The PDK used here is ASAP7 with modified .lib files: the timing, capacitance and power values were changed, while the .lef, .gds and wire RC files are unchanged. All results below are for the modified .lib, and differ from what the original PDK gives.

$ cat config.mk
export PLATFORM = asap7
export DESIGN_NAME = isqrt_seq
export DESIGN_NICKNAME = d
export VERILOG_FILES = /design/src/rtl/isqrt_pkg.sv /design/src/rtl/isqrt_step.sv /design/src/rtl/isqrt_seq.sv
export SDC_FILE = /design/constraint.sdc
export NUM_CORES = 1
export LEC_CHECK = 0
export BC_NLDM_LIB_FILES = /design/modified/asap7sc7p5t_AO_RVT_FF_nldm_211120.lib /design/modified/asap7sc7p5t_INVBUF_RVT_FF_nldm_220122.lib /design/modified/asap7sc7p5t_OA_RVT_FF_nldm_211120.lib /design/modified/asap7sc7p5t_SIMPLE_RVT_FF_nldm_211120.lib /design/modified/asap7sc7p5t_SEQ_RVT_FF_nldm_220123.lib
export CORE_AREA = 2.5 2.5 16.7 16.9
export CORNER = BC
export CTS_BUF_LIST = BUFx2_ASAP7_75t_R BUFx4_ASAP7_75t_R BUFx8_ASAP7_75t_R
export DETAILED_ROUTE_END_ITERATION = 6
export DIE_AREA = 0 0 19.2 19.4
export DONT_BUFFER_PORTS = 1
export PLACE_DENSITY_LB_ADDON = 0.1
export SYNTH_ARGS = -nofsm -noshare
export SYNTH_HDL_FRONTEND = slang
export SYNTH_SLANG_ARGS = --single-unit
$ cat constraint.sdc
# times in ps, capacitances in fF
create_clock -name clk -period 310 [get_ports clk]
set_input_delay 31 -clock clk [delete_from_list [all_inputs] [get_ports clk]]
set_output_delay 31 -clock clk [all_outputs]
set_load 0.5 [all_outputs]
$ cat src/rtl/isqrt_pkg.sv
// Shared state type and sizing helpers for the sequential integer square-root unit.
package isqrt_pkg;

  localparam int ISQRT_DEFAULT_WIDTH = 32;

  typedef enum logic [1:0] {
    IDLE,
    CALC,
    DONE
  } isqrt_state_t;

  // Iteration counter width; never below one bit so the smallest root still gets a counter.
  function automatic int isqrt_cnt_width(input int n);
    return (n <= 2) ? 1 : $clog2(n);
  endfunction

endpackage

$ cat src/rtl/isqrt_step.sv
// One restoring digit-by-digit iteration: brings in two radicand bits and
// decides one root bit. Purely combinational.
module isqrt_step #(
  parameter int N = 16
) (
  input  logic [N+1:0] rem_in,
  input  logic [N-1:0] root_in,
  input  logic [1:0]   bits,
  output logic [N+1:0] rem_out,
  output logic [N-1:0] root_out
);

  logic [N+1:0] shifted;
  logic [N+1:0] trial;
  logic         fits;

  // The partial remainder never exceeds twice the partial root, so the top two
  // bits drop out of the shift; the compare still sees the full-width value.
  assign shifted  = {rem_in[N-1:0], bits};
  assign trial    = {root_in, 2'b01};
  assign fits     = {rem_in, bits} >= {2'b00, trial};
  assign rem_out  = fits ? (shifted - trial) : shifted;
  assign root_out = {root_in[N-2:0], fits};

endmodule

$ cat src/rtl/isqrt_seq.sv
// Sequential integer square root, two radicand bits per cycle, start/done handshake.
// Define ISQRT_ROUND_EN to round the root output to nearest (saturating); default is floor.
module isqrt_seq
  import isqrt_pkg::*;
#(
  parameter int WIDTH = ISQRT_DEFAULT_WIDTH
) (
  input  logic                 clk,
  input  logic                 rst,
  input  logic                 init,
  input  logic [WIDTH-1:0]     radicand,
  output logic [WIDTH/2-1:0]   root,
  output logic [WIDTH/2:0]     remainder,
  output logic                 busy,
  output logic                 done
);

  localparam int N  = WIDTH / 2;
  localparam int CW = isqrt_cnt_width(N);

  isqrt_state_t  state;
  isqrt_state_t  next_state;
  logic [WIDTH-1:0] rad_sh;
  logic [N+1:0]  p_rem;
  logic [N+1:0]  step_rem;
  logic [N-1:0]  p_root;
  logic [N-1:0]  step_root;
  logic [N-1:0]  final_root;
  logic [CW-1:0] cnt;

  isqrt_step #(.N(N)) u_step (
    .rem_in   (p_rem),
    .root_in  (p_root),
    .bits     (rad_sh[WIDTH-1 -: 2]),
    .rem_out  (step_rem),
    .root_out (step_root)
  );

`ifdef ISQRT_ROUND_EN
  logic [N:0] root_inc;

  // Round up when the floor remainder exceeds the floor root, clamping at all-ones.
  always_comb begin
    root_inc   = {1'b0, p_root} + (N+1)'(1);
    final_root = p_root;
    if (p_rem > {2'b00, p_root})
      final_root = root_inc[N] ? '1 : root_inc[N-1:0];
  end
`else
  assign final_root = p_root;
`endif

  assign busy = (state != IDLE);

  always_ff @(posedge clk) begin
    if (rst) state <= IDLE;
    else     state <= next_state;
  end

  always_comb begin
    next_state = state;
    case (state)
      IDLE:    if (init) next_state = CALC;
      CALC:    if (cnt == '0) next_state = DONE;
      DONE:    next_state = IDLE;
      default: next_state = IDLE;
    endcase
  end

  always_ff @(posedge clk) begin
    if (rst) begin
      rad_sh    <= '0;
      p_rem     <= '0;
      p_root    <= '0;
      cnt       <= '0;
      root      <= '0;
      remainder <= '0;
      done      <= 1'b0;
    end else begin
      done <= 1'b0;
      case (state)
        IDLE: begin
          if (init) begin
            rad_sh <= radicand;
            p_rem  <= '0;
            p_root <= '0;
            cnt    <= CW'(N - 1);
          end
        end
        CALC: begin
          p_rem  <= step_rem;
          p_root <= step_root;
          rad_sh <= rad_sh << 2;
          if (cnt != '0) cnt <= cnt - CW'(1);
        end
        // Results and done are registered together so they appear on the same cycle.
        DONE: begin
          root      <= final_root;
          remainder <= p_rem[N:0];
          done      <= 1'b1;
        end
        default: ;
      endcase
    end
  end

endmodule

$ cat asap7_excerpts/config.mk
# Excerpt of asap7/config.mk
# The design's config.mk overrides what is set with ?=.
export DONT_USE_CELLS          = *x1p*_ASAP7* *xp*_ASAP7*
export DONT_USE_CELLS          += SDF* ICG*
export IO_PLACER_H             ?= M4
export IO_PLACER_V             ?= M5
export PLACE_DENSITY ?= 0.60
export MIN_ROUTING_LAYER       ?= M2
export MIN_CLK_ROUTING_LAYER   ?= M4
export MAX_ROUTING_LAYER       ?= M7
$ cat asap7_excerpts/tech.lef
# Excerpt of asap7/lef/asap7_tech_1x_201209.lef
LAYER M2
  TYPE ROUTING ;
  DIRECTION HORIZONTAL ;
  WIDTH 0.018 ;
  PITCH 0.045 0.036 ;
END M2
LAYER M3
  TYPE ROUTING ;
  DIRECTION VERTICAL ;
  PITCH 0.036 ;
  WIDTH 0.018 ;
END M3
LAYER M4
  TYPE ROUTING ;
  DIRECTION HORIZONTAL ;
  PITCH 0.048 ;
  WIDTH 0.024 ;
END M4
LAYER M5
  TYPE ROUTING ;
  DIRECTION VERTICAL ;
  PITCH 0.048 ;
  WIDTH 0.024 ;
END M5
LAYER M6
  TYPE ROUTING ;
  DIRECTION HORIZONTAL ;
  PITCH 0.064 ;
  WIDTH 0.032 ;
END M6
LAYER M7
  TYPE ROUTING ;
  DIRECTION VERTICAL ;
  PITCH 0.064 ;
  WIDTH 0.032 ;
  TYPE ROUTING ;
  DIRECTION VERTICAL ;
END M7
# Excerpt of asap7/lef/asap7sc7p5t_28_R_1x_220121a.lef
SITE asap7sc7p5t
  CLASS CORE ;
  SIZE 0.054 BY 0.270 ;
END asap7sc7p5t
$ cat asap7_excerpts/setRC.tcl
# Excerpt of asap7/setRC.tcl
# Resistance in kohm and capacitance in fF, per um of wire. Final timing uses extracted values instead.
set_layer_rc -layer M2 -resistance 4.62311E-02 -capacitance 1.84542E-01
set_layer_rc -layer M3 -resistance 3.63251E-02 -capacitance 1.53955E-01
set_layer_rc -layer M4 -resistance 2.03083E-02 -capacitance 1.89434E-01
set_layer_rc -layer M5 -resistance 1.93005E-02 -capacitance 1.71593E-01
set_layer_rc -layer M6 -resistance 1.18619E-02 -capacitance 1.76146E-01
set_layer_rc -layer M7 -resistance 1.25311E-02 -capacitance 1.47030E-01
set_wire_rc -signal -resistance 3.23151E-02 -capacitance 1.73323E-01
set_wire_rc -clock -resistance 5.13971E-02 -capacitance 1.44549E-01
$ cat asap7_excerpts/modified/cells.lib
/* modified .lib: these are not the original PDK's values */
/* Excerpt of the modified library that the flow read. Cells: for some kinds of gate, the type with
   the most instances after synthesis of run 1. Some cells of the worst setup path after layout of
   run 1 are included. Some of that path's arcs have their delay table, with only the index points
   near the path's slews and loads. Where several tables fit an arc's edges, the slowest sets its
   delay; tables that set no delay on this path are left out. Further tables are examples, with
   their first few index points only. Units and nominal conditions, the same in each file, are given
   once. Everything else is left out. */
/* /design/modified/asap7sc7p5t_AO_RVT_FF_nldm_211120.lib (modified) */
library (asap7sc7p5t_AO_RVT_FF_nldm_211120) {
  delay_model : table_lookup;
  capacitive_load_unit (1,ff);
  leakage_power_unit : "1pW";
  time_unit : "1ps";
  voltage_unit : "1V";
  nom_voltage : 0.77;
  lu_table_template (delay_template_7x7_x1) {
    variable_1 : input_net_transition;
    variable_2 : total_output_net_capacitance;
  }
  cell (AO21x1_ASAP7_75t_R) {
    area : 0.08748;
    leakage_power () {
      value : 189.455;
    }
    pin (Y) {
      direction : output;
      function : "(A1 * A2) + (B)";
      max_capacitance : 46.08;
    }
    pin (A1) {
      direction : input;
      capacitance : 0.688209;
    }
    pin (A2) {
      direction : input;
      capacitance : 0.703932;
    }
    pin (B) {
      direction : input;
      capacitance : 0.704254;
    }
  }
  cell (AOI221x1_ASAP7_75t_R) {
    area : 0.20412;
    pin (Y) {
      direction : output;
      function : "(!A1 * !B1 * !C) + (!A1 * !B2 * !C) + (!A2 * !B1 * !C) + (!A2 * !B2 * !C)";
      max_capacitance : 46.08;
      timing () {
        related_pin : "A2";
        timing_sense : negative_unate;
        timing_type : combinational;
        when : "(A1 * !B1 * !B2 * !C)";
        cell_fall (delay_template_7x7_x1) {
          index_1 ("10, 20");
          index_2 ("0.72, 1.44, 2.88");
          values ( \
            "8.98328, 11.1078, 15.2039", \
            "10.2692, 12.4328, 16.5133" \
          );
        }
      }
    }
    pin (A1) {
      direction : input;
      capacitance : 1.08299;
    }
    pin (A2) {
      direction : input;
      capacitance : 1.03198;
    }
    pin (B1) {
      direction : input;
      capacitance : 1.08564;
    }
    pin (B2) {
      direction : input;
      capacitance : 1.04029;
    }
    pin (C) {
      direction : input;
      capacitance : 1.05821;
    }
  }
}
/* /design/modified/asap7sc7p5t_INVBUF_RVT_FF_nldm_220122.lib (modified) */
library (asap7sc7p5t_INVBUF_RVT_FF_nldm_211120) {
  lu_table_template (delay_template_7x7_x1) {
    variable_1 : input_net_transition;
    variable_2 : total_output_net_capacitance;
  }
  cell (BUFx2_ASAP7_75t_R) {
    area : 0.0729;
    leakage_power () {
      value : 118.291;
    }
    pin (Y) {
      direction : output;
      function : "A";
      max_capacitance : 92.16;
      timing () {
        related_pin : "A";
        timing_sense : positive_unate;
        timing_type : combinational;
        cell_rise (delay_template_7x7_x1) {
          index_1 ("5, 10");
          index_2 ("1.44, 2.88, 5.76");
          values ( \
            "6.67316, 7.87582, 10.0084", \
            "7.475, 8.67459, 10.8085" \
          );
        }
      }
    }
    pin (A) {
      direction : input;
      capacitance : 0.525108;
    }
  }
  cell (INVx1_ASAP7_75t_R) {
    area : 0.04374;
    leakage_power () {
      value : 58.0568;
    }
    pin (Y) {
      direction : output;
      function : "!A";
      max_capacitance : 46.08;
      timing () {
        related_pin : "A";
        timing_sense : negative_unate;
        timing_type : combinational;
        cell_rise (delay_template_7x7_x1) {
          index_1 ("5, 10, 20");
          index_2 ("0.72, 1.44, 2.88");
          values ( \
            "3.50068, 4.83177, 7.43825", \
            "4.49689, 5.96524, 8.55998", \
            "5.90671, 7.85713, 10.9305" \
          );
        }
      }
    }
    pin (A) {
      direction : input;
      capacitance : 0.683716;
    }
  }
}
/* /design/modified/asap7sc7p5t_OA_RVT_FF_nldm_211120.lib (modified) */
library (asap7sc7p5t_OA_RVT_FF_nldm_211120) {
  lu_table_template (delay_template_7x7_x1) {
    variable_1 : input_net_transition;
    variable_2 : total_output_net_capacitance;
  }
  power_lut_template (power_template_7x7_x1) {
    variable_1 : input_transition_time;
    variable_2 : total_output_net_capacitance;
  }
  cell (OA211x2_ASAP7_75t_R) {
    area : 0.11664;
    leakage_power () {
      value : 169.2;
    }
    pin (Y) {
      direction : output;
      function : "(A1 * B * C) + (A2 * B * C)";
      max_capacitance : 92.16;
      timing () {
        related_pin : "A1";
        timing_sense : positive_unate;
        timing_type : combinational;
        cell_rise (delay_template_7x7_x1) {
          index_1 ("5, 10");
          index_2 ("1.44, 2.88");
          values ( \
            "14.9064, 17.1275", \
            "15.9996, 18.147" \
          );
        }
      }
      internal_power () {
        related_pin : "C";
        when : "(!A1 * A2 * B)";
        rise_power (power_template_7x7_x1) {
          index_1 ("5, 10, 20");
          index_2 ("1.44, 2.88, 5.76");
          values ( \
            "0.152379, 0.156362, 0.162493", \
            "0.150966, 0.154814, 0.160998", \
            "0.149212, 0.152463, 0.154359" \
          );
        }
      }
    }
    pin (A1) {
      direction : input;
      capacitance : 0.551989;
    }
    pin (A2) {
      direction : input;
      capacitance : 0.581827;
    }
    pin (B) {
      direction : input;
      capacitance : 0.445757;
    }
    pin (C) {
      direction : input;
      capacitance : 0.456206;
    }
  }
}
/* /design/modified/asap7sc7p5t_SIMPLE_RVT_FF_nldm_211120.lib (modified) */
library (asap7sc7p5t_SIMPLE_RVT_FF_nldm_250407) {
  lu_table_template (delay_template_7x7) {
    variable_1 : input_net_transition;
    variable_2 : total_output_net_capacitance;
  }
  power_lut_template (power_template_7x7) {
    variable_1 : input_transition_time;
    variable_2 : total_output_net_capacitance;
  }
  cell (AND2x2_ASAP7_75t_R) {
    area : 0.08748;
    cell_leakage_power : 190.09;
    leakage_power () {
      value : 190.09;
    }
    pin (Y) {
      direction : output;
      function : "(A * B)";
      max_capacitance : 92.16;
      timing () {
        related_pin : "A";
        timing_sense : positive_unate;
        timing_type : combinational;
        cell_rise (delay_template_7x7) {
          index_1 ("5, 10, 20");
          index_2 ("1.44, 2.88, 5.76");
          values ( \
            "9.82207, 11.5039, 14.4051", \
            "10.4777, 12.1579, 15.0552", \
            "11.6477, 13.3368, 16.2427" \
          );
        }
      }
    }
    pin (A) {
      direction : input;
      capacitance : 0.480698;
    }
    pin (B) {
      direction : input;
      capacitance : 0.490459;
    }
  }
  cell (MAJx2_ASAP7_75t_R) {
    area : 0.13122;
    cell_leakage_power : 365.377;
    leakage_power () {
      value : 365.377;
    }
    pin (Y) {
      direction : output;
      function : "(A * B) + (A * C) + (B * C)";
      max_capacitance : 92.16;
      timing () {
        related_pin : "C";
        timing_sense : positive_unate;
        timing_type : combinational;
        when : "(A * !B)";
        cell_rise (delay_template_7x7) {
          index_1 ("5, 10, 20");
          index_2 ("1.44, 2.88");
          values ( \
            "15.9529, 18.36", \
            "16.9711, 19.3767", \
            "18.7597, 21.1688" \
          );
        }
      }
    }
    pin (A) {
      direction : input;
      capacitance : 0.541273;
    }
    pin (B) {
      direction : input;
      capacitance : 1.02557;
    }
    pin (C) {
      direction : input;
      capacitance : 0.883189;
    }
  }
  cell (NAND2x1_ASAP7_75t_R) {
    area : 0.08748;
    cell_leakage_power : 145.315;
    leakage_power () {
      value : 145.315;
    }
    pin (Y) {
      direction : output;
      function : "(!A) + (!B)";
      max_capacitance : 46.08;
      timing () {
        related_pin : "A";
        timing_sense : negative_unate;
        timing_type : combinational;
        cell_rise (delay_template_7x7) {
          index_1 ("10, 20, 40");
          index_2 ("0.72, 1.44, 2.88");
          values ( \
            "6.10609, 7.41533, 9.96242", \
            "7.9913, 9.54908, 12.1966", \
            "10.7201, 12.7222, 16.1718" \
          );
        }
      }
      internal_power () {
        related_pin : "B";
        rise_power (power_template_7x7) {
          index_1 ("5, 10, 20");
          index_2 ("0.72, 1.44, 2.88");
          values ( \
            "0.225323, 0.246351, 0.265591", \
            "0.205508, 0.223752, 0.244972", \
            "0.198503, 0.209417, 0.224059" \
          );
        }
      }
    }
    pin (A) {
      direction : input;
      capacitance : 0.949502;
    }
    pin (B) {
      direction : input;
      capacitance : 0.950884;
    }
  }
  cell (NOR2x1_ASAP7_75t_R) {
    area : 0.08748;
    cell_leakage_power : 105.508;
    leakage_power () {
      value : 105.508;
    }
    pin (Y) {
      direction : output;
      function : "(!A * !B)";
      max_capacitance : 46.08;
      timing () {
        related_pin : "A";
        timing_sense : negative_unate;
        timing_type : combinational;
        cell_rise (delay_template_7x7) {
          index_1 ("5, 10, 20");
          index_2 ("0.72, 1.44");
          values ( \
            "3.70679, 4.73882", \
            "4.37261, 5.43758", \
            "5.2304, 6.50014" \
          );
        }
      }
    }
    pin (A) {
      direction : input;
      capacitance : 1.00228;
    }
    pin (B) {
      direction : input;
      capacitance : 1.01585;
    }
  }
  cell (OR3x1_ASAP7_75t_R) {
    area : 0.08748;
    cell_leakage_power : 109.21;
    leakage_power () {
      value : 109.21;
    }
    pin (Y) {
      direction : output;
      function : "(A) + (B) + (C)";
      max_capacitance : 46.08;
      timing () {
        related_pin : "B";
        timing_sense : positive_unate;
        timing_type : combinational;
        cell_fall (delay_template_7x7) {
          index_1 ("80, 160, 320");
          index_2 ("0.72, 1.44");
          values ( \
            "18.5537, 20.1874", \
            "23.8139, 25.5583", \
            "32.3277, 34.2632" \
          );
        }
      }
    }
    pin (A) {
      direction : input;
      capacitance : 0.712528;
    }
    pin (B) {
      direction : input;
      capacitance : 0.668374;
    }
    pin (C) {
      direction : input;
      capacitance : 0.704432;
    }
  }
  cell (XNOR2x2_ASAP7_75t_R) {
    area : 0.16038;
    cell_leakage_power : 267.051;
    leakage_power () {
      value : 267.051;
    }
    pin (Y) {
      direction : output;
      function : "(A * B) + (!A * !B)";
      max_capacitance : 92.16;
      timing () {
        related_pin : "A";
        timing_sense : non_unate;
        timing_type : combinational;
        cell_rise (delay_template_7x7) {
          index_1 ("5, 10, 20");
          index_2 ("1.44, 2.88, 5.76");
          values ( \
            "11.4044, 12.6515, 14.8904", \
            "12.0399, 13.2899, 15.5266", \
            "13.1521, 14.4005, 16.643" \
          );
        }
      }
    }
    pin (A) {
      direction : input;
      capacitance : 1.08224;
    }
    pin (B) {
      direction : input;
      capacitance : 1.01434;
    }
  }
}
/* /design/modified/asap7sc7p5t_SEQ_RVT_FF_nldm_220123.lib (modified) */
library (asap7sc7p5t_SEQ_RVT_FF_nldm_220123) {
  lu_table_template (delay_template_7x7) {
    variable_1 : input_net_transition;
    variable_2 : total_output_net_capacitance;
  }
  power_lut_template (passive_power_template_7x1) {
    variable_1 : input_transition_time;
  }
  cell (DFFHQNx1_ASAP7_75t_R) {
    area : 0.2916;
    leakage_power () {
      value : 418.94;
    }
    pin (QN) {
      direction : output;
      function : "IQN";
      max_capacitance : 46.08;
      timing () {
        related_pin : "CLK";
        timing_sense : non_unate;
        timing_type : rising_edge;
        cell_fall (delay_template_7x7) {
          index_1 ("10, 20, 40");
          index_2 ("2.88, 5.76");
          values ( \
            "33.1831, 40.0046", \
            "35.2698, 42.0934", \
            "38.2881, 45.1116" \
          );
        }
      }
    }
    pin (CLK) {
      direction : input;
      capacitance : 0.401948;
      internal_power () {
        when : "(!D * !QN)";
        fall_power (passive_power_template_7x1) {
          index_1 ("5, 10");
          values ( \
            "0.437963, 0.434428" \
          );
        }
      }
    }
    pin (D) {
      direction : input;
      capacitance : 0.478439;
    }
    ff (IQN,IQNN) {
      clocked_on : "CLK";
      next_state : "!D";
    }
  }
}
(results with the modified .lib)
# Word-level counts from Yosys, hierarchy flattened
# Cells that the tools add are included.
# totals
n_memories,0
romBits,0
word_cells,38
out_inout_bits,35
in_bits,35
ff_bits,106
latchBits,0
mem_bits_rw,0
# op_classes
mux,14
eq_ne,5
div_mod_pow,0
reduce_logical,8
multipliers,0
addsub,2
n_bitwise,0
n_shift,0
magnitude_cmp,1
# op_table
operator,count
one-hot mux 32 bit (2 select lines),1
2-to-1 mux 18 bit,2
one-hot mux 18 bit (2 select lines),1
2-to-1 mux 32 bit,1
one-hot mux 16 bit (2 select lines),1
greater-or-equal comparator 20 x 18 -> 1 bit,1
subtractor 18 bit,1
2-to-1 mux 16 bit,1
2-to-1 mux 4 bit,2
one-hot mux 4 bit (2 select lines),1
!= test 2 bit (second input constant),3
logical NOT 4 bit,1
2-to-1 mux 2 bit,2
one-hot mux 2 bit (2 select lines),1
AND reduction 2 bit,2
nonzero test 2 bit,2
nonzero test 4 bit,1
subtractor 4 x 1 -> 4 bit (second input constant),1
AND reduction 3 bit,1
== test 2 x 1 -> 1 bit (second input constant),1
== test 2 bit (second input constant),1
logical NOT 2 bit,1
2-to-1 mux 1 bit,1

# Longest topological paths before layout
# Gate-level depths: netlist of run 1.
# logic_depth
word_depth,3
mapped_depth,12
depth_no_buf,11

# By module
# Synthesis of run 1 repeated with hierarchy kept, for this count alone.
# unflattened
hier_cells,725
area_unflattened_um2,88.078
# by_module_without_submodules
mod,seq_area_each_um2,cells_per_inst,n_inst,area_each_um2
isqrt_seq,30.910,506,1,64.239
isqrt_step,0.000,219,1,23.838

# Least setup slack after synthesis of run 1
# No wires, ideal clock.
# synth_timing
path_type,register -> register
start,reg rad_sh[31]
end,reg p_rem[1]
setup_slack_ps,128.5
n_path_buf,2
required_time_ps,298.5
setup_ps,11.5
path_stages_with_launch,12
period_less_slack_ps,181.5
t_arrival_ps,170.0
path_cell_list,DFFHQNx1 NAND2x1 MAJx2 MAJx2 AO221x1 AO221x1 AOI221x1 OR2x2 BUFx6f BUFx12f OAI21x1 AO32x1
# synth_between
elab_chain_cells,3
elab_cells_between_ends,4
classes_between,1 x add/sub; 1 x order compare; 2 x mux
# synth_rtl
element,line_no,text
from (decl),isqrt_seq.sv:23,logic [WIDTH-1:0] rad_sh;
from (signal assigned),isqrt_seq.sv:84,rad_sh <= radicand;
from (signal assigned),isqrt_seq.sv:93,rad_sh <= rad_sh << 2;
subtractor 18 bit or greater-or-equal comparator 20 x 18 -> 1 bit (tied branches),"isqrt_step.sv:22, isqrt_step.sv:21",
2-to-1 mux 18 bit (*),isqrt_step.sv:22,assign rem_out = fits ? (shifted - trial) : shifted;
one-hot mux 18 bit (2 select lines) (*),isqrt_seq.sv:81,case (state)
to (signal assigned),isqrt_seq.sv:91,p_rem <= step_rem;
to (decl),isqrt_seq.sv:24,logic [N+1:0] p_rem;
# Mark *: on every way between the ends. The rest lies on a longest branch, timed or not.
# A chain may end at the register's enable or synchronous reset.

# Final worst setup path of run 1
# layout_timing
start,reg rad_sh[31]
end,reg p_rem[3]
# The elaborated chain is that of the path after synthesis.

# Use of the excerpt's cells after synthesis of run 1
# synth_cell_usage
cell_type,count,area_um2
DFFHQNx1,106,30.910
INVx1,76,3.324
NAND2x1,47,4.112
AO21x1,43,3.762
BUFx2,43,3.135
OA211x2,40,4.666
XNOR2x2,23,3.689
OR3x1,21,1.837
MAJx2,14,1.837
AND2x2,14,1.225
NOR2x1,10,0.875
AOI221x1,1,0.204
other types (20),161,19.377
all cells,599,78.951

# Worst setup path after layout of run 1, arc by arc
# Extracted parasitics: loads include the wires, and delays are computed at the effective capacitance, not at the whole load.
# layout_launch
path_type,register -> register
launch_clk_at_ps,23.9
# layout_arcs
cell_type,arc,edge_in_out,wire_delay_in_ps,input_transition_ps,fanout,load_fF,arc_delay_ps
DFFHQNx1,CLK -> QN,rise -> fall,0.0,10.3,4,4.71,37.4
NAND2x1,A -> Y,fall -> rise,0.2,27.1,2,1.94,11.7
MAJx2,C -> Y,rise -> rise,0.2,13.4,1,0.96,16.8
MAJx2,C -> Y,rise -> rise,0.1,7.1,3,2.86,18.7
AO221x1,B2 -> Y,rise -> rise,0.3,12.6,3,2.85,16.9
AO221x1,B2 -> Y,rise -> rise,0.4,15.1,3,3.34,18.1
AOI221x1,A2 -> Y,rise -> fall,0.4,17.1,3,2.40,14.7
OR2x2,A -> Y,fall -> fall,0.1,22.4,29,32.98,25.4
OR3x1,B -> Y,fall -> fall,20.8,83.2,1,0.66,18.6
AO32x1,A2 -> Y,fall -> fall,0.1,5.7,1,0.61,13.6
# layout_capture
t_arrival_ps,238.2
required_time_ps,331.3
setup_slack_ps,93.0

(results with the modified .lib)
==> reports/metrics.csv, run 1 <==
metric;value;unit
share of cells above drive strength 1;0.2787;
Synth top area share;0.3915;
relative slew slack;0.4606;
Fmax;4.609;GHz
HP Class;input pin to flop;
Crit. Startpoint;rad_sh[31]$_SDFFE_PP0P_;
leading area contributor after synthesis;DFFHQNx1;
Syn-to-layout area delta;1.994;%
R2R Path End;p_rem[3]$_SDFFE_PP0P_;
die width;19.20;µm
clock share of power;0.115;
Setup Skew;2.299;ps
CTS HTree Levels;3;
worst vdd ir;13.24;mV
post-route cell area;80.53;µm²
Final Net Count;605;
DP Area;78.76;µm²
final setup fails;0;
routed vias/inst;7.767;
NetSw;994.0;µW
Clk Latency, worst-skew pair;25;ps
Worst setup SP type;flop;
post-cts sizing count;0;
GPL Wtd Cong;0.5519;
fillcell total;983;
top cells by area, synth;DFFHQNx1 (39%), OA211x2 (5.9%), OAI22x1 (5.5%), NAND2x1 (5.2%), OA21x2 (5.0%);
Arrival @ worst endpoint;238;ps
fin crit period;217.0;ps
sequential element share of the synthesized area;0.3915;
initial DRC count;140;
CTS sink count;106;
Reg clk slew, reported paths;12;ps
Ys Warns;1;
worst r2r src;rad_sh[31]$_SDFFE_PP0P_;
vias in the first global route;4862;
max cap viols;0;
Crit Path Category;flop to flop;
Slew @ Worst Pin;172.6;ps
share of power burned in registers;0.227;
DP HPWL;1201;µm
die area;372.5;µm²
setup TNS;0;ps
Cell variety after synth;32;
DRC;0;
fraction of registers with async set/reset;0;
worst reg-to-reg setup slack;93;ps
most frequent cell after synthesis;DFFHQNx1;
CP Max Fanout;29;
#FFs+latches synth;106;
final WL;1706;µm
first-pass GRT wire length;2622;µm
status;finished clean;
register area;30.91;µm²
CTS tree;built;
Post-Syn Area;78.95;µm²
clk buf depth;2;
Fin. Hold Viols;0;
Initial Util;0.3975;
Inserted Diodes;0;
top_reg_cell synth;DFFHQNx1;
RSZ-0062 raised after global routing;no;
CTS Hold Bufs;1;
Syn Nets;635;
logic gate share of total power;0.658;
I/O pins;70;
final core utilization;0.4054;
synth cell count leaders;DFFHQNx1 (106), INVx1 (76), NAND2x1 (47), AO21x1 (43), BUFx2 (43);
Overflow after GRT;0;
Avg Cell Area, Syn;0.1318;µm²
post-synthesis cell count;599;
switch share;0.4925;
CTS Buf Count;9;
Lkg Pwr;112.1;nW
DR WL/cell;2.516;µm
Period Utilization, post-route;0.6999;
Antenna Violating Nets Remaining;0;
maximum number of pins on one net before global-route repair;59;
CORE AREA;198.6;µm²
I/O Buffers;0;
Die H;19.40;µm
DR pass1 iterations;4;
Int Power;1.024;mW
root buffer cell;BUFx4;
row cnt;52;
setup bufs post-CTS;0;
depth of the worst register-to-register path;9;
area of the multi-input gates;40.97;µm²
GRT Total Usage;0.05438;
required time of the critical path;331;ps
CP endpoint;p_rem[3]$_SDFFE_PP0P_;
power per cell area;25060;nW/µm²
via count;5266;
max-slew violations;0;
CP Capture Type;flop;
==> stage by stage <==
stage,power (mW),hold WS [ps],cells,setup slack (ps)
2_1_floorplan,1.863,25.49,599,128.5
3_3_place_gp,1.851,26.12,661,106.1
3_5_place_dp,1.860,26.15,661,103.9
4_1_cts,2.095,5.718,678,105.1
5_1_grt,2.104,4.457,678,90.41
6_report,2.018,7.376,678,93.04
==> final cells by class <==
type	instances	area share
clock buffers	10	0.01231
clock inverters	6	0.008691
flip-flops and latches	106	0.3838
inverters	78	0.04273
multi-input cells	369	0.5088
repair buffers	5	0.005975
well taps	104	0.03766
==> registers in the layout (all words and copies together) (netlist names) <==
register	cells
root	16
final_root	16
p_rem	18
cnt	4
state	2
rad_sh	32
remainder	17
done	1
==> kinds of logic after synthesis <==
kind of cell | count (synthesis) | synth area share
adders and majority gates | 15 | 0.02585
buffers and inverters | 124 | 0.08957
and+or+nand+nor | 113 | 0.1272
AOI/OAI and AO/OA | 216 | 0.3149
DFF | 106 | 0.3915
xor gates and xnor gates | 25 | 0.05097
==> placed cells by master, fill, tap and decap left out, types with 5 or more instances in the layout <==
master,count
DFFHQNx1,106
INVx1,76
NAND2x1,47
AO21x1,43
OA211x2,40
OA21x2,39
AO32x1,32
OAI22x1,30
XNOR2x2,23
OR3x1,21
OAI21x1,15
AND2x2,14
MAJx2,14
NOR2x1,10
AND3x1,9
BUFx4,9
AO221x1,7
AND4x1,5
==> critical path, cell delays in order (launching register included) <==
cell	delay, ps
DFFHQNx1	37
NAND2x1	12
MAJx2	17
MAJx2	19
AO221x1	17
AO221x1	18
AOI221x1	15
OR2x2	25
OR3x1	19
AO32x1	14
==> how the worst min path moves through the flow <==
stage                       startpoint  depth (start not counted)  slack, ps                 endpoint
3_5_place_dp    rad_sh[7]$_SDFFE_PP0P_                          1         26   rad_sh[7]$_SDFFE_PP0P_
3_3_place_gp   rad_sh[26]$_SDFFE_PP0P_                          1         26  rad_sh[26]$_SDFFE_PP0P_
5_1_grt                            rst                          2          4      cnt[3]$_SDFFE_PP0P_
2_1_floorplan  rad_sh[10]$_SDFFE_PP0P_                          1         25  rad_sh[10]$_SDFFE_PP0P_
4_1_cts                            rst                          2          6    state[1]$_SDFFE_PP0P_
6_report                           rst                          2          7    state[1]$_SDFFE_PP0P_
==> power by group through the flow <==
stage	clock network [mW]	logic [mW]	registers [mW]
finish	0.231	1.33	0.458
global route	0.252	1.39	0.463
CTS	0.237	1.39	0.464
detailed placement	0	1.39	0.473
global placement	0	1.38	0.473
floorplan	0	1.41	0.452
==> metal layers <==
layer	wire length (µm)	vias to the layer above	global-route usage
M7	0	-	0
M6	0	0	0
M5	60	0	0.01718
M4	144	57	0.02539
M3	859	224	0.1114
M2	641	2937	0.1104
M1	-	2048	-
Power figures use the tool's default switching activity.
==> run 2, diff against run 1 <==
Clock period 310 ps to 179 ps, I/O delays scaled along.
(results with the modified .lib)
==> run 2 against run 1 <==
Clock skew decreased by 0.15 ps. Hold slack got worse by 5.9 ps. Largest power group unchanged. Cell count increased by 6.2%. Maximum frequency increased by 24%. Register-to-register slack got worse by 89 ps. Non-clock buffer count increased by 42. Die area unchanged. Critical path depth increased by 2.
==> reports/metrics.csv, run 2 (same netlist as run 1, synthesis figures left out) <==
metric;value;unit
CP Capture Type;flop;
Syn-to-layout area delta;6.722;%
worst path cell trace;NAND2x1 > INVx1 > FAx1 > AO21x1 > AO221x1 > AO31x2 > AO21x2 > AO21x1 > XNOR2x2 > OR3x1 > AO32x1;
Arrival @ worst endpoint;195;ps
worst vdd ir;24.39;mV
setup bufs post-CTS;0;
routed vias/inst;7.424;
I/O Buffers;0;
GPL Wtd Cong;0.5692;
Hold Slack;1.436;ps
setup ws final;4.329;ps
DP HPWL;1278;µm
CTS sink count;106;
M2 wire length;635;µm
Critical Path Most Common Cell;AO21x1;
power per cell area;46330;nW/µm²
die width;19.20;µm
DRC;0;
initial DRC count;139;
Reg with most FFs;rad_sh;
Inserted Diodes;0;
GRT Total Usage;0.05580;
largest registers;rad_sh (32), p_rem (18), remainder (17);
DR pass1 iterations;4;
setup TNS;0;ps
Reg clk slew, reported paths;12;ps
CP max-delay cell;DFFHQNx1;
final core utilization;0.4242;
Slew @ Worst Pin;78.29;ps
CORE AREA;198.6;µm²
Place WS;4.884;ps
clk buf depth;2;
Antenna Violating Nets Remaining;0;
worst reg-to-reg setup slack;4;ps
CTS tree;built;
row cnt;52;
Clk Latency, worst-skew pair;25;ps
HP Class;input pin to flop;
critical path's top delay family;compound AO/OA/AOI/OAI gates;
I/O pins;70;
final WL;1749;µm
DR WL/cell;2.429;µm
required time of the critical path;199;ps
Setup Skew;2.151;ps
fillcell total;970;
worst r2r src;rad_sh[30]$_SDFFE_PP0P_;
status;finished clean;
Crit. Startpoint;rad_sh[30]$_SDFFE_PP0P_;
Period Utilization, post-route;0.9758;
relative slew slack;0.7554;
Worst Hold Launch;radicand[10];
vias in the first global route;5006;
CP Max Fanout;3;
CP max stage delay;30;ps
maximum number of pins on one net before global-route repair;64;
M4 wire len;158;µm
CTS HTree Levels;3;
max cap viols;0;
Crit Path Category;flop to flop;
Die H;19.40;µm
fin crit period;174.7;ps
max-slew violations;0;
share of cells above drive strength 1;0.3295;
RSZ-0062 raised after global routing;no;
via count;5345;
Lkg Pwr;118.3;nW
Final Net Count;647;
commonest non-fill, non-tap cells in the layout;DFFHQNx1 (106), INVx1 (76), NAND2x1 (47);
first-pass GRT wire length;2686;µm
final setup fails;0;
Fin. Hold Viols;0;
CP bufs+invs;1;
CTS Buf Count;9;
WL M3;905;µm
die area;372.5;µm²
Overflow after GRT;0;
Worst setup SP type;flop;
Initial Util;0.3975;
Fmax;5.725;GHz
max FFs per register;32;
Top Layer Used;M5;
commonest non-fill, non-tap cell in the layout;DFFHQNx1;
root buffer cell;BUFx4;
-- run 2: tightest hold or removal path, cell delays in order --
cell	delay, ps
NAND2x1	4
OA21x2	10
OAI22x1	4
-- run 2: power breakdown --
part           switching (mW)  internal [mW]  leakage [nW]
Combinational            1.47           1.27          68.4
Sequential             0.0944          0.665          48.2
Clock                   0.281          0.124          1.65
Total                    1.84           2.06           118
-- run 2: path summary, 6_finish.rpt --
path / end / cells past startpoint
max: p_rem[15]$_SDFFE_PP0P_ / 11
min reg2reg: rad_sh[15]$_SDFFE_PP0P_ / 1
max reg2reg: p_rem[15]$_SDFFE_PP0P_ / 11
min: rad_sh[10]$_SDFFE_PP0P_ / 3
-- run 2: through the flow --
stage | cell area [µm²] | instances | power, mW
2_1_floorplan | 78.95 | 599 | 3.226
3_3_place_gp | 82.03 | 697 | 3.481
3_5_place_dp | 82.03 | 697 | 3.493
4_1_cts | 83.95 | 716 | 3.906
5_1_grt | 84.26 | 720 | 4.066
6_report | 84.26 | 720 | 3.904
-- run 2: metal layers --
layer  vias to the layer above  global-route usage
M4                          49             0.02602
M2                        2941              0.1119
M5                           0             0.01370
M1                        2132                   -
M3                         223              0.1184
M7                           -                   0
M6                           0                   0
-- run 2: what timing repair did --
| action | in CTS | in global routing |
|---|---|---|
| hold buffers | 3 | 4 |
| setup endpoints to repair | 0 | 2 |
| resized for setup | 0 | 1 |
| endpoints found under the hold margin | 3 | 4 |
-- run 2: area by class of cell --
class | count | area (µm²) | share of cell area
clock buffer | 10 | 0.9914 | 0.01177
clock inverter | 6 | 0.7144 | 0.008479
inverter | 78 | 3.441 | 0.04084
multi-input combinational | 369 | 40.98 | 0.4864
sequential | 106 | 30.91 | 0.3668
tap | 104 | 3.033 | 0.03599
timing repair buffer | 47 | 4.184 | 0.04966
==> run 3, diff against run 2 <==
Clock period 179 ps to 210 ps, I/O delays scaled along.
(results with the modified .lib)
==> run 3 against run 2 <==
Cell count fell by 3.8%. Sequential share of layout area grew 1.2 points. Global-route usage decreased by 0.097 points. Sequential power down 12%. Count of clock-buffer cells in the layout rose by 1. Non-clock buffer count down 27. Power is 18% lower. Flip-flop and latch count is the same. Clock skew is 0.47 ps higher. Hold slack gained 3.2 ps. Critical path type unchanged. Critical endpoint is now p_rem[8]$_SDFFE_PP0P_. Highest routed layer is now M6.
==> reports/metrics.csv, run 3 (same netlist as run 1, synthesis figures left out) <==
metric;value;unit
die area;372.5;µm²
Setup Skew;2.621;ps
R2R Path End;p_rem[8]$_SDFFE_PP0P_;
routed vias/inst;7.632;
CP max-delay cell;DFFHQNx1;
relative slew slack;0.6707;
Period Utilization, post-route;0.9246;
Power, Total;3.199;mW
GRT Total Usage;0.05483;
hold depth;3;
Crit Path Category;flop to flop;
Slew @ Worst Pin;105.4;ps
Initial Util;0.3975;
commonest non-fill, non-tap cell in the layout;DFFHQNx1;
I/O pins;70;
status;finished clean;
max cap viols;0;
die width;19.20;µm
post-route cell area;81.69;µm²
DRC;0;
worst path cell trace;INVx1 > MAJx2 > MAJx2 > AO221x1 > AO221x1 > AOI221x1 > OR2x2 > BUFx6f > OR3x1 > AO32x1;
setup bufs post-CTS;0;
share of cells above drive strength 1;0.2971;
worst r2r src;p_rem[0]$_SDFFE_PP0P_;
root buffer cell;BUFx4;
DP HPWL;1233;µm
Lkg Pwr;114.6;nW
clk buf depth;2;
Antenna Violating Nets Remaining;0;
Worst setup SP type;flop;
Syn-to-layout area delta;3.471;%
commonest non-fill, non-tap cells in the layout;DFFHQNx1 (106), INVx1 (76), NAND2x1 (47);
non-filler cells, final;693;
first-pass GRT wire length;2614;µm
Clk Latency, worst-skew pair;26;ps
HP Class;input pin to flop;
Reg with most FFs;rad_sh;
maximum number of pins on one net before global-route repair;64;
row cnt;52;
worst reg-to-reg setup slack;16;ps
Reg clk slew, reported paths;12;ps
worst vdd ir;15.23;mV
Placed Cells;674;
DP Area;80.02;µm²
vias in the first global route;4890;
max-slew violations;0;
CP max stage delay;32;ps
CTS tree;built;
Hold Slack;4.591;ps
Die H;19.40;µm
Inserted Diodes;0;
CP Max Fanout;11;
initial DRC count;186;
required time of the critical path;232;ps
final WL;1733;µm
CORE AREA;198.6;µm²
via count;5289;
CTS Hold Bufs;3;
GPL Wtd Cong;0.5728;
Fin. Hold Viols;0;
CTS Buf Count;9;
Fmax;5.150;GHz
final setup fails;0;
I/O Buffers;0;
CTS sink count;106;
depth of the worst register-to-register path;10;
RSZ-0062 raised after global routing;no;
post-cts sizing count;0;
max FFs per register;32;
hold endpoint;rad_sh[8]$_SDFFE_PP0P_;
Arrival @ worst endpoint;216;ps
power per cell area;39160;nW/µm²
Worst Hold Launch;radicand[8];
DR WL/cell;2.501;µm
CP Capture Type;flop;
Final Net Count;620;
Overflow after GRT;0;
CTS HTree Levels;3;
DR pass1 iterations;4;
fin crit period;194.2;ps
largest registers;rad_sh (32), p_rem (18), remainder (17);
setup TNS;0;ps
[run 3: layout make-up]
class                      count  area [µm²]
clock buffer                  11       1.064
clock inverter                 5      0.3937
fill                         968       116.9
inverter                      78       3.441
multi-input combinational    369       40.97
sequential                   106       30.91
tap                          104       3.033
timing repair buffer          20       1.881
[run 3: worst max-delay path, delay by kind of cell (launching register included)]
kind                     cells  cell delay (ps)
flip-flops                   1               32
buffers and inverters        2               22
AND/OR/NAND/NOR              2               31
adder cells (fa/ha/maj)      2               38
AO/OA/AOI/OAI                4               63
[run 3: layer usage]
metal,global-route usage,vias up,share of wire,routed length [µm]
M7,0,-,0,0
M6,0,0,0.00058,1
M1,-,2079,-,-
M4,0.02717,61,0.092,159
M3,0.1117,246,0.50,863
M5,0.01676,2,0.038,65
M2,0.1111,2901,0.37,643
[run 3: report_power, final]
group | internal [mW] | leakage, nW | switching, mW
registers | 0.567 | 48.2 | 0.102
logic | 0.986 | 64.8 | 1.21
clock network | 0.108 | 1.54 | 0.230
[run 3: worst max path at each step]
stage                                 start                endpoint  slack (ps)
floorplan           rad_sh[31]$_SDFFE_PP0P_   p_rem[1]$_SDFFE_PP0P_          29
global placement      p_rem[0]$_SDFFE_PP0P_   p_rem[5]$_SDFFE_PP0P_          18
detailed placement    p_rem[0]$_SDFFE_PP0P_  p_rem[10]$_SDFFE_PP0P_          15
CTS                   p_rem[0]$_SDFFE_PP0P_   p_rem[4]$_SDFFE_PP0P_          17
global route          p_rem[0]$_SDFFE_PP0P_  p_rem[11]$_SDFFE_PP0P_          10
finish                p_rem[0]$_SDFFE_PP0P_   p_rem[8]$_SDFFE_PP0P_          16
[run 3: through the flow]
| step | worst slack, ps | utilization |
|---|---|---|
| final | 15.84 | 0.4113 |
| after floorplan | 28.50 | - |
| after CTS | 17.17 | 0.4113 |
| after global placement | 17.94 | 0.4028 |
| after detailed placement | 14.75 | 0.4028 |
| after global routing | 9.683 | 0.4113 |
